==> src/rtl/motor_pwm_driver_pkg.sv <==
// motor_pwm_driver_pkg: shared FSM states, speed width and default timing constants.
package motor_pwm_driver_pkg;
  localparam int SPD_W            = 14;
  localparam int PWM_PERIOD_DEF   = 12500;
  localparam int DEAD_PERIODS_DEF = 2;
  typedef enum logic [1:0] {ST_IDLE, ST_RUN, ST_DEAD} state_t;
endpackage

==> src/rtl/pwm_channel.sv <==
// pwm_channel: one H-bridge channel -- boundary-sampled shadows, IDLE/RUN/DEAD FSM,
// dead-time period counting and registered, mutually exclusive bridge outputs.
module pwm_channel
  import motor_pwm_driver_pkg::*;
#(
  parameter int DEAD_PERIODS = DEAD_PERIODS_DEF
) (
  input  logic             clk,
  input  logic             rst_n,
  input  logic             i_en,
  input  logic             i_last,
  input  logic [SPD_W-1:0] i_cnt,
  input  logic [SPD_W-1:0] i_speed,
  input  logic             i_dir,
  output logic             o_in1,
  output logic             o_in2
);
  state_t           r_state, w_next;
  logic [SPD_W-1:0] r_spd;
  logic             r_dir;
  logic [7:0]       r_dcnt;
  logic             w_dead_done, w_pwm, w_in1, w_in2;

  assign w_dead_done = r_dcnt == 8'(DEAD_PERIODS - 1);
  // cnt never reaches PWM_PERIOD, so comparing against the raw shadow equals min(speed, PWM_PERIOD)
  assign w_pwm       = i_cnt < r_spd;

  always_ff @(posedge clk or negedge rst_n)
    if (!rst_n) r_state <= ST_IDLE;
    else        r_state <= w_next;

  always_comb begin
    w_next = r_state;
    if (i_last)
      case (r_state)
        ST_IDLE: w_next = i_speed != '0 ? ST_RUN : ST_IDLE;
        ST_RUN:  w_next = i_speed == '0 ? ST_IDLE : (i_dir != r_dir ? ST_DEAD : ST_RUN);
        ST_DEAD: w_next = !w_dead_done ? ST_DEAD : (i_speed == '0 ? ST_IDLE : ST_RUN);
        default: w_next = ST_IDLE;
      endcase
  end

  // in RUN the shadow dir always equals the active dir, any mismatch having already forced DEAD
  always_comb begin
    w_in1 = i_en && r_state == ST_RUN && r_dir && w_pwm;
    w_in2 = i_en && r_state == ST_RUN && !r_dir && w_pwm;
  end

  always_ff @(posedge clk or negedge rst_n)
    if (!rst_n) begin
      r_spd  <= '0;
      r_dir  <= 1'b1;
      r_dcnt <= '0;
    end else if (i_last) begin
      r_spd  <= i_speed;
      r_dir  <= i_dir;
      r_dcnt <= r_state == ST_DEAD ? r_dcnt + 8'd1 : 8'd0;
    end

  always_ff @(posedge clk or negedge rst_n)
    if (!rst_n) begin
      o_in1 <= 1'b0;
      o_in2 <= 1'b0;
    end else begin
      o_in1 <= w_in1;
      o_in2 <= w_in2;
    end
endmodule

==> src/rtl/motor_pwm_driver.sv <==
// motor_pwm_driver: dual-channel H-bridge PWM driver with a shared period counter
// and a synchronised node-edge counter.
module motor_pwm_driver
  import motor_pwm_driver_pkg::*;
#(
  parameter int PWM_PERIOD   = PWM_PERIOD_DEF,
  parameter int DEAD_PERIODS = DEAD_PERIODS_DEF
) (
  input  logic             clk_50M,
  input  logic             rst,
  input  logic             enable,
  input  logic [SPD_W-1:0] speed_l,
  input  logic [SPD_W-1:0] speed_r,
  input  logic             dir_l,
  input  logic             dir_r,
  input  logic             node,
  output logic             l_in1,
  output logic             l_in2,
  output logic             r_in1,
  output logic             r_in2,
  output logic [7:0]       node_count,
  output logic             period_start
);
  logic [SPD_W-1:0] r_cnt;
  logic             r_s1, r_s2, r_s3;
  logic             w_last;

  assign w_last       = r_cnt == SPD_W'(PWM_PERIOD - 1);
  assign period_start = rst && r_cnt == '0;

  always_ff @(posedge clk_50M or negedge rst)
    if (!rst) r_cnt <= '0;
    else      r_cnt <= w_last ? '0 : r_cnt + 14'd1;

  // r_s1/r_s2 synchronise node; r_s3 holds the previous synchronised level for edge detection
  always_ff @(posedge clk_50M or negedge rst)
    if (!rst) begin
      r_s1       <= 1'b0;
      r_s2       <= 1'b0;
      r_s3       <= 1'b0;
      node_count <= '0;
    end else begin
      r_s1 <= node;
      r_s2 <= r_s1;
      r_s3 <= r_s2;
      if (r_s2 && !r_s3) node_count <= node_count + 8'd1;
    end

  pwm_channel #(.DEAD_PERIODS(DEAD_PERIODS)) u_l (
    .clk(clk_50M), .rst_n(rst), .i_en(enable), .i_last(w_last), .i_cnt(r_cnt),
    .i_speed(speed_l), .i_dir(dir_l), .o_in1(l_in1), .o_in2(l_in2)
  );

  pwm_channel #(.DEAD_PERIODS(DEAD_PERIODS)) u_r (
    .clk(clk_50M), .rst_n(rst), .i_en(enable), .i_last(w_last), .i_cnt(r_cnt),
    .i_speed(speed_r), .i_dir(dir_r), .o_in1(r_in1), .o_in2(r_in2)
  );
endmodule

==> config.mk <==
export PLATFORM = asap7
export DESIGN_NAME = motor_pwm_driver
export DESIGN_NICKNAME = d
export VERILOG_FILES = /design/src/rtl/motor_pwm_driver_pkg.sv /design/src/rtl/pwm_channel.sv /design/src/rtl/motor_pwm_driver.sv
export SDC_FILE = /design/constraint.sdc
export NUM_CORES = 1
export LEC_CHECK = 0
export BUFFER_PORTS_ARGS = -buffer_cell BUFx2_ASAP7_75t_R
export CORE_ASPECT_RATIO = 0.8
export CORE_UTILIZATION = 30
export CORNER = BC
export CTS_BUF_LIST = BUFx2_ASAP7_75t_R BUFx4_ASAP7_75t_R BUFx8_ASAP7_75t_R
export DETAILED_ROUTE_END_ITERATION = 12
export PLACE_DENSITY = 0.6
export SYNTH_ARGS = -nofsm -noshare
export SYNTH_HDL_FRONTEND = slang
export SYNTH_SLANG_ARGS = --single-unit
==> constraint.sdc <==
# times in ps, capacitances in fF
create_clock -name clk_50M -period 220 [get_ports clk_50M]
set_input_delay 11 -clock clk_50M [delete_from_list [all_inputs] [get_ports clk_50M]]
set_output_delay 11 -clock clk_50M [all_outputs]
set_load 5 [all_outputs]
==> results of run 1 <==
## logic make-up (layout without fill, tap and decap cells)
group / Yosys count / after routing / synth area share
and+or+nand+nor: 128 / 128 / 0.189
AOI/OAI and AO/OA: 113 / 113 / 0.193
buffers and inverters: 80 / 244 / 0.0659
DFF: 79 / 79 / 0.476
xor gates and xnor gates: 26 / 26 / 0.0666
adders and majority gates: 4 / 4 / 0.00835
other: 1 / 79 / 0.000696
## cells in the mapped netlist, types with 2 or more instances
master | instances | area (um2)
XOR2x2 | 6 | 0.962
OA211x2 | 4 | 0.467
AND5x1 | 3 | 0.350
OR4x1 | 9 | 0.919
OR2x2 | 7 | 0.612
OAI21x1 | 17 | 1.98
AO21x1 | 51 | 4.46
DFFASRHQNx1 | 79 | 29.9
OR3x1 | 21 | 1.84
BUFx2 | 17 | 1.24
MAJx2 | 4 | 0.525
INVx1 | 61 | 2.67
NOR2x1 | 18 | 1.57
AO32x1 | 2 | 0.233
AO22x1 | 8 | 1.05
AOI22x1 | 7 | 1.02
OA21x2 | 17 | 1.74
AND2x2 | 11 | 0.962
OR5x1 | 4 | 0.467
AND4x1 | 14 | 1.43
AND3x1 | 26 | 2.27
NAND2x1 | 13 | 1.14
XNOR2x2 | 19 | 3.05
## flip-flops by register name, indices dropped and copies added (netlist names), 2 cells and up
| signal | flops |
|---|---|
| node_count | 8 |
| r_cnt | 14 |
| u_l.r_dcnt | 8 |
| u_l.r_spd | 14 |
| u_l.r_state | 2 |
| u_r.r_dcnt | 8 |
| u_r.r_spd | 14 |
| u_r.r_state | 2 |
## power by group through the flow
stage	Sequential [mW]	Combinational, mW	Clock [mW]
after CTS	0.366	0.171	0.348
after global routing	0.368	0.180	0.363
final	0.366	0.171	0.344
after floorplan	0.375	0.0886	0
after detailed placement	0.377	0.141	0
after global placement	0.376	0.140	0
## how the worst max path moves through the flow
stage                          end  depth (start not counted)  slack [ps]      from
floorplan                r_cnt[13]                          6         -17  r_cnt[0]
detailed placement   u_r.r_dcnt[2]                          7           4  r_cnt[1]
CTS                  u_r.r_dcnt[2]                          7         0.4  r_cnt[1]
global placement     u_r.r_dcnt[2]                          7           6  r_cnt[1]
global route        u_l.r_state[1]                          5      -0.009  r_cnt[1]
finish              u_l.r_state[1]                          5           3  r_cnt[0]
## routing by layer
metal  vias up  GRT usage
M7           -          0
M6           0          0
M5           0     0.0188
M4          28     0.0211
M3         241      0.125
M2        2728      0.157
M1        1872          -
## worst max-delay path, delay by kind of cell, from the launching register on
| kind | cells | cell delay (ps) |
|---|---|---|
| AO/OA/AOI/OAI | 1 | 21 |
| buffers and inverters | 1 | 32 |
| flip-flops | 1 | 52 |
| AND/OR/NAND/NOR | 3 | 93 |
## layout make-up
type / count / area, um2 / area share
clock buffers: 9 / 0.919 / 0.0112
clock inverters: 7 / 0.671 / 0.00815
inverters: 61 / 2.70 / 0.0328
multi-input cells: 271 / 28.8 / 0.350
flip-flops and latches: 79 / 29.9 / 0.364
well taps: 94 / 2.74 / 0.0333
tie cells: 79 / 3.46 / 0.0420
repair buffers: 167 / 13.0 / 0.158
## timing repair
action,4_1_cts,5_1_grt
setup buffers,2,3
hold buffers,80,1
setup endpoints to repair,1,5
resized for setup,3,1
pin swaps,0,0
hold endpoints to repair,42,1
## cell usage in the layout, fill, tap and decap left out, drive strengths merged
cell and n:
AO211 1, XNOR2 20, OAI21 17, DFFASRHQN 79, OR2 7, OR4 9
OA21 17, XOR2 6, BUF 176, AO32 2, AO22 8, OR5 4
AND4 14, NOR3 1, AND2 12, AND5 3, AOI21 1, OA31 1
NOR2 18, NAND2 13, AND3 26, OA222 1, AO221 1, AOI211 1
OR3 21, AOI22 7, MAJ 4, OA211 4, OAI22 1, AO21 51
TIEHI 79, INV 68
## stage by stage
stage	instances	worst slack (ps)	instance area (um2)	hold WS [ps]
after floorplan	509	-17.3	66.4	-14.8
after global placement	665	5.80	74.2	12.2
after detailed placement	665	3.52	74.2	12.1
after CTS	763	0.441	81.9	0.345
after global routing	767	-0.00908	82.2	0.730
final	767	2.79	82.2	2.05
==> results by group, run 1 <==
Run
  – Max-Cap Viols: 0

Synthesis
  – Yosys warns: 1
  – Ys flop type: DFFASRHQNx1
  – Synth Instances: 431
  – Synth Cell Area: 62.9 um2
  – Seq/Total Area, Yosys: 0.476
  – Synth unique cells: 36
  – Avg Inst Size Synth: 0.146 um2
  – Post-synth ARST share: 1.00
  – Seq cells post-synth: 79

Route
  – Wire length on M3: 678 um
  – Drt pass-1 iters: 4
  – Routed WL: 1.42 mm
  – Detail Route Antenna Nets: 0
  – WL per Instance: 1.85 um
  – Vias post-DR: 4869
  – Wl on M2: 585 um
  – Top Metal Used: M5
  – Drt drc: 0
  – Number of DRC markers in iteration 0: 142
  – Via density: 6.35
  – M4 wire length: 121 um

Power
  – Total Power: 881 uW
  – Sw Pwr: 334 uW
  – Leak Pwr: 46.1 nW
  – Peak supply drop: 7.64 mV
  – Clock share of power: 0.391
  – Power per Cell Area: 10700 nW/um2
  – Switching portion of total power: 0.379
  – Internal: 547 uW
  – Sequential power share: 0.415
  – Logic gate share of total power: 0.194

STA
  – Worst Skew: 3.74 ps
  – Achievable Freq: 4.60 GHz
  – Setup Total Neg Slack: 0 ps
  – RSZ-0062 raised after global routing: yes
  – Slew HR: 0.716
  – Final Hold Fails: 0
  – Fin crit share: 0.987
  – Final setup viols: 0
  – Tmin final: 217 ps
  – Worst Max-Slew Pin Slew: 91.0 ps
  – Slew Limit Fails: 0

Die
  – Initial core utilization: 0.307
  – Die Area: 272 um2
  – Chip Width: 18.2 um
  – Die Span Y: 14.9 um
  – CORE AREA: 205 um2
  – Row cnt: 47
  – Top Ports: 47

Critical path
  – Worst path cell trace: NOR2x1 > AND5x1 > AND2x2 > BUFx3 > OA21x2
  – CP peak stage delay: 52 ps
  – Worst R2R End: u_l.r_state[1]
  – CP Class: register to register
  – Reg-to-reg setup timing slack: 3 ps
  – Max stage delay cell, worst path: DFFASRHQNx1
  – Crit-path max FO: 15
  – CP Data Arrival Time: 252 ps
  – Worst r2r src: r_cnt[0]
  – WP data required: 255 ps
  – Critical Path End Type: register
  – Path depth of the worst reg2reg path: 5
  – Startpoint types: register

Clocking
  – Clock latency on the worst-skew pair: 49 ps
  – Inserted Clock Buffers: 9
  – Clk buf depth: 2
  – Clk root buf: BUFx4
  – CTS tree: built
  – Reg clk slew, reported paths: 23 ps
  – CTS H-tree lvls: 3
  – Sink Count: 79

Worst hold path
  – Beginning of the worst hold path: enable
  – Hold EP: u_r.o_in2
  – Worst hold path depth: 5
  – Hold WC Path Type: primary input to register

Placement
  – Dpl hpwl: 1.02 mm
  – GPL Wtd Cong: 0.561
  – IO buf count: 46

Global route
  – Global-route wire length before repair: 2.27 mm
  – Largest net degree at the start of global routing: 70
  – Overall global routing resource usage: 0.0657
  – Global route overflow: 0
  – Vias in the first global route: 4611

Cells and area
  – P&R area growth vs syn: 30.8%
  – Share of cells above drive strength 1: 0.385
  – Filler cells: 1012
  – Fin util: 0.401
  – Inserted Diodes: 0
  – Final layout net count: 702

Outcome
  – Status: complete, no violations
No activity file was read; power rests on OpenSTA's default activity.
==> run 2: changes to the inputs <==
Settings changed: MAX_ROUTING_LAYER from default to M5, PLACE_DENSITY 0.6 to 0.58.
Clock period 220 ps to 244 ps, I/O delays scaled along.
==> run 2 against run 1 <==
Combinational power down 11%. Worst hold slack worse by 0.55 ps. Critical path depth up 2. Critical endpoint is now r_cnt[13]. Critical path type unchanged. Non-clock buffer count down 21. Power down 10%. Worst setup slack better by 4.8 ps. Final area down 2.1%. Register-to-register slack better by 5 ps. Count of clock-buffer cells in the layout unchanged. Utilization down 0.86 points. Routed wire length down 0.91%.
==> results by group, run 2 (synthesis results as in run 1) <==
Clocking
  – CTS tree: built (unchanged)
  – CTS H-tree lvls: 3 (unchanged)
  – Clk buf depth: 2 (unchanged)
  – Sink Count: 79 (unchanged)
  – Clock latency on the worst-skew pair: 49 ps (about the same)
  – Inserted Clock Buffers: 9 (unchanged)
  – Reg clk slew, reported paths: 19 ps (was 23 ps)
  – Clk root buf: BUFx4 (unchanged)

Global route
  – Global-route wire length before repair: 2.23 mm (was 2.27 mm)
  – Vias in the first global route: 4526 (was 4611)
  – Overall global routing resource usage: 0.0830 (was 0.0657)
  – Global route overflow: 0 (unchanged)
  – Largest net degree at the start of global routing: 69 (was 70)

Power
  – Total Power: 790 uW (was 881 uW)
  – Power per Cell Area: 9810 nW/um2 (was 10700 nW/um2)
  – Leak Pwr: 43.5 nW (was 46.1 nW)
  – Peak supply drop: 4.84 mV (was 7.64 mV)

Critical path
  – WP data required: 280 ps (was 255 ps)
  – Critical Path End Type: register (unchanged)
  – Startpoint types: register (unchanged)
  – Crit-path max FO: 4 (was 15)
  – CP Class: register to register (unchanged)
  – CP Data Arrival Time: 272 ps (was 252 ps)

STA
  – Final setup viols: 0 (unchanged)
  – Slew Limit Fails: 0 (unchanged)
  – Tmin final: 236 ps (was 217 ps)
  – Slew HR: 0.607 (was 0.716)
  – Worst Skew: 4.34 ps (was 3.74 ps)
  – Setup Total Neg Slack: 0 ps (unchanged)
  – Final Hold Fails: 0 (unchanged)
  – RSZ-0062 raised after global routing: no (was yes)
  – Worst Max-Slew Pin Slew: 126 ps (was 91.0 ps)
  – Achievable Freq: 4.23 GHz (was 4.60 GHz)
  – Fin crit share: 0.969 (was 0.987)

Route
  – Via density: 6.51 (was 6.35)
  – Number of DRC markers in iteration 0: 90 (was 142)
  – Drt drc: 0 (unchanged)
  – Drt pass-1 iters: 3 (was 4)
  – WL per Instance: 1.89 um (was 1.85 um)
  – Routed WL: 1.41 mm (was 1.42 mm)
  – Vias post-DR: 4860 (was 4869)
  – Detail Route Antenna Nets: 0 (unchanged)

Worst hold path
  – Hold WC Path Type: primary input to register (unchanged)

Cells and area
  – P&R area growth vs syn: 28.0% (was 30.8%)
  – Layout Cells excl Fill: 746 (was 767)
  – Final layout net count: 681 (was 702)
  – Commonest non-fill, non-tap cell in the layout: BUFx2 (unchanged)
  – Inserted Diodes: 0 (unchanged)
  – Regs by FF count: r_cnt (14), u_l.r_spd (14), u_r.r_spd (14) (unchanged)
  – Fin area: 80.5 um2 (was 82.2 um2)
  – Register area: 29.9 um2 (unchanged)
  – Filler cells: 985 (was 1012)
  – Most frequent cells in the layout: BUFx2, DFFASRHQNx1, TIEHIx1 (unchanged)
  – Multi-input gate area: 28.7 um2 (was 28.8 um2)
  – Share of cells above drive strength 1: 0.359 (was 0.385)

Die
  – Top Ports: 47 (unchanged)
  – Chip Width: 18.2 um (unchanged)
  – Row cnt: 47 (unchanged)
  – Die Span Y: 14.9 um (unchanged)
  – Die Area: 272 um2 (unchanged)
  – CORE AREA: 205 um2 (unchanged)
  – Initial core utilization: 0.307 (unchanged)

Outcome
  – Status: complete, no violations (unchanged)

Placement
  – GPL Wtd Cong: 0.587 (was 0.561)
  – DP Area: 72.9 um2 (was 74.2 um2)
  – Dpl cells: 651 (was 665)
  – IO buf count: 46 (unchanged)
  – Dpl hpwl: 1.01 mm (was 1.02 mm)

Run
  – Max-Cap Viols: 0 (unchanged)
==> run 2: changes by cell type in the layout (fill, tap and decap cells not counted), sizes merged <==
cell	previous run	this run
BUF	176	155
CKINVDC	0	1
INV	68	67
==> run 2: area by class of cell <==
class / count / area share
multi-input cells: 271 / 0.357
clock buffers: 9 / 0.0114
clock inverters: 7 / 0.0107
well taps: 94 / 0.0341
inverters: 61 / 0.0332
flip-flops and latches: 79 / 0.372
repair buffers: 146 / 0.139
tie cells: 79 / 0.0429
==> run 2: critical path: stages, from the launching register on <==
cell,delay (ps)
DFFASRHQNx1,47
BUFx3,20
OR5x1,34
OR5x1,37
OR3x1,30
OR3x1,28
XNOR2x1,11
AND2x4,16
==> run 2: repair_timing <==
| action | 4_1_cts | 5_1_grt |
|---|---|---|
| pin swaps | 0 | 0 |
| hold endpoints to repair | 43 | 1 |
| hold buffers | 76 | 1 |
| gates resized for setup | 0 | 2 |
| setup buffers | 2 | 0 |
| setup endpoints to repair | 1 | 1 |
==> run 2: final timing paths <==
path | startpoint | endpoint | slack [ps] | cells after the start
max in group asynchronous | rst | u_r.r_dir | 178 | 4
setup reg to reg | r_cnt[2] | r_cnt[13] | 8 | 7
hold reg to reg | r_s1 | r_s2 | 31 | 1
min in group asynchronous | rst | u_l.r_dcnt[7] | 3 | 4
hold / removal | speed_l[1] | u_l.r_spd[1] | 1 | 4
setup / recovery | r_cnt[2] | r_cnt[13] | 8 | 7
==> run 2: per-stage QoR <==
| step | hold WS, ps | setup slack (ps) | util |
|---|---|---|---|
| global route | 0.504 | 1.86 | 0.393 |
| CTS | 0.414 | 1.58 | 0.392 |
| global placement | 13.2 | 17.4 | 0.356 |
| floorplan | -13.6 | 2.64 | - |
| finish | 1.49 | 7.62 | 0.393 |
| detailed placement | 13.4 | 13.7 | 0.356 |
==> run 2: power breakdown <==
part	switching (mW)	internal [mW]
logic	0.0828	0.0687
clock network	0.199	0.109
registers	0.0182	0.312
==> run 2: per-layer routing <==
layer,routed length (um),GRT usage,up-vias
M6,0,-,0
M1,-,-,1830
M2,565,0.154,2729
M5,44,0.0178,0
M4,110,0.0169,41
M3,688,0.124,260
M7,0,-,-
==> run 3: changes to the inputs <==
Settings changed: SETUP_SLACK_MARGIN from default to 30.0.
==> run 3 against run 2 <==
Die area stayed put. First-iteration DRC count rose by 49%. Power shrank 1.8%. Critical path type unchanged. Largest cell class unchanged.
==> results by group, run 3 (synthesis results as in run 1) <==
Power
  – Sequential power share: 0.426 (was 0.419)
  – Sw Pwr: 289 uW (was 300 uW)
  – Leak Pwr: 45.4 nW (was 43.5 nW)
  – Clock share of power: 0.381 (was 0.390)
  – Switching portion of total power: 0.372 (was 0.380)
  – Peak supply drop: 5.31 mV (was 4.84 mV)
  – Logic gate share of total power: 0.193 (was 0.192)
  – Internal: 487 uW (was 490 uW)
  – Power per Cell Area: 9530 nW/um2 (was 9810 nW/um2)

Cells and area
  – Filler cells: 988 (was 985)
  – Inserted Diodes: 0 (unchanged)
  – Final layout net count: 692 (was 681)
  – Most frequent cells in the layout: BUFx2, DFFASRHQNx1, TIEHIx1 (unchanged)
  – Fin area: 81.4 um2 (was 80.5 um2)
  – Share of cells above drive strength 1: 0.376 (was 0.359)
  – P&R area growth vs syn: 29.4% (was 28.0%)
  – Commonest non-fill, non-tap cell in the layout: BUFx2 (unchanged)
  – Layout Cells excl Fill: 757 (was 746)
  – Regs by FF count: r_cnt (14), u_l.r_spd (14), u_r.r_spd (14) (unchanged)

Clocking
  – Clk buf depth: 2 (unchanged)
  – Sink Count: 79 (unchanged)
  – Reg clk slew, reported paths: 19 ps (about the same)
  – Inserted Clock Buffers: 9 (unchanged)
  – CTS tree: built (unchanged)
  – Clk root buf: BUFx4 (unchanged)
  – CTS H-tree lvls: 3 (unchanged)
  – Clock latency on the worst-skew pair: 49 ps (about the same)

Placement
  – IO buf count: 46 (unchanged)
  – Dpl cells: 654 (was 651)
  – GPL Wtd Cong: 0.595 (was 0.587)
  – Dpl hpwl: 994 um (was 1.01 mm)
  – DP Area: 73.2 um2 (was 72.9 um2)

STA
  – Final Hold Fails: 0 (unchanged)
  – Hold slack: 2.06 ps (was 1.49 ps)
  – RSZ-0062 raised after global routing: yes (was no)
  – Worst Max-Slew Pin Slew: 109 ps (was 126 ps)
  – Final setup viols: 0 (unchanged)
  – Setup Total Neg Slack: 0 ps (unchanged)
  – Slew Limit Fails: 0 (unchanged)
  – Slew HR: 0.659 (was 0.607)
  – Tmin final: 218 ps (was 236 ps)
  – Fin crit share: 0.893 (was 0.969)
  – Achievable Freq: 4.59 GHz (was 4.23 GHz)
  – Worst Skew: 3.80 ps (was 4.34 ps)

Route
  – Drt pass-1 iters: 4 (was 3)
  – WL per Instance: 1.84 um (was 1.89 um)
  – Drt drc: 0 (unchanged)
  – Vias post-DR: 4869 (was 4860)
  – Number of DRC markers in iteration 0: 134 (was 90)
  – Via density: 6.43 (was 6.51)
  – Detail Route Antenna Nets: 0 (unchanged)
  – Routed WL: 1.39 mm (was 1.41 mm)

Critical path
  – Crit-path max FO: 2 (was 4)
  – WP data required: 281 ps (was 280 ps)
  – Critical Path End Type: register (unchanged)
  – CP Data Arrival Time: 255 ps (was 272 ps)
  – Worst path cell trace: BUFx3 > OR5x1 > OR5x1 > OR3x1 > OR3x1 > XNOR2x1 > AND2x4 (unchanged)
  – Startpoint types: register (unchanged)
  – CP Class: register to register (unchanged)
  – CP peak stage delay: 45 ps (was 47 ps)
  – Max stage delay cell, worst path: DFFASRHQNx1 (unchanged)

Global route
  – Global route overflow: 0 (unchanged)
  – Overall global routing resource usage: 0.0826 (was 0.0830)
  – Vias in the first global route: 4553 (was 4526)
  – Largest net degree at the start of global routing: 80 (was 69)
  – Global-route wire length before repair: 2.21 mm (was 2.23 mm)

Die
  – Die Area: 272 um2 (unchanged)
  – Top Ports: 47 (unchanged)
  – Die Span Y: 14.9 um (unchanged)
  – Initial core utilization: 0.307 (unchanged)
  – Chip Width: 18.2 um (unchanged)
  – CORE AREA: 205 um2 (unchanged)
  – Row cnt: 47 (unchanged)

Outcome
  – Status: complete, no violations (unchanged)

Run
  – Max-Cap Viols: 0 (unchanged)

Worst hold path
  – Hold WC Path Type: primary input to register (unchanged)
## run 3: changes by cell type in the layout (fill, tap and decap cells not counted), sizes merged
| cell | delta |
|---|---|
| CKINVDC | -1 |
| BUF | +11 |
| INV | +1 |
## run 3: power groups by stage
stage               clock network, mW  logic [mW]  registers, mW
finish                          0.295       0.150          0.330
CTS                             0.300       0.150          0.331
detailed placement                  0       0.127          0.340
global placement                    0       0.126          0.339
floorplan                           0      0.0799          0.338
global route                    0.315       0.157          0.332
## run 3: cell type report
class / count / area [um2] / share of cell area
clock buffers: 9 / 0.919 / 0.0113
clock inverters: 7 / 0.583 / 0.00717
inverters: 61 / 2.70 / 0.0332
multi-input cells: 271 / 28.9 / 0.355
flip-flops and latches: 79 / 29.9 / 0.368
well taps: 94 / 2.74 / 0.0337
tie cells: 79 / 3.46 / 0.0425
repair buffers: 157 / 12.1 / 0.149
## run 3: worst paths after layout
path	startpoint	endpoint	slack (ps)	depth (start not counted)
hold reg to reg	r_s1	r_s2	31	1
min in group asynchronous	rst	u_r.r_spd[9]	9	4
setup reg to reg	r_cnt[2]	r_cnt[13]	26	7
hold / removal	speed_r[0]	u_r.r_spd[0]	2	4
setup / recovery	r_cnt[2]	r_cnt[13]	26	7
max in group asynchronous	rst	u_l.r_dir	177	4
## run 3: critical path, delay by kind of cell (launching register included)
family / cells / cell delay [ps]
DFF: 1 / 45
buffers and inverters: 1 / 17
xor gates and xnor gates: 1 / 11
and+or+nand+nor: 5 / 133
## run 3: routing by layer
layer / track usage / wire [um] / part of all wire / up-vias
M1: - / - / - / 1854
M2: 0.161 / 619 / 0.44 / 2775
M3: 0.118 / 640 / 0.46 / 214
M4: 0.0201 / 105 / 0.075 / 26
M5: 0.0135 / 27 / 0.019 / 0
M6: - / 0 / 0 / 0
M7: - / 0 / 0 / -
## run 3: stage by stage
step / worst slack [ps] / total power, mW / util
after global routing: 21.0 / 0.804 / 0.397
after detailed placement: 19.3 / 0.467 / 0.357
after CTS: 21.8 / 0.781 / 0.393
after global placement: 20.7 / 0.465 / 0.357
final: 26.0 / 0.775 / 0.397
after floorplan: 6.75 / 0.418 / -
## run 3: timing repair
action,CTS,global route
setup buffers,4,7
hold buffers,75,1
endpoints found under the hold margin,109,1
resized for setup,3,3
endpoints found under the setup margin,4,9
pin swaps,3,7
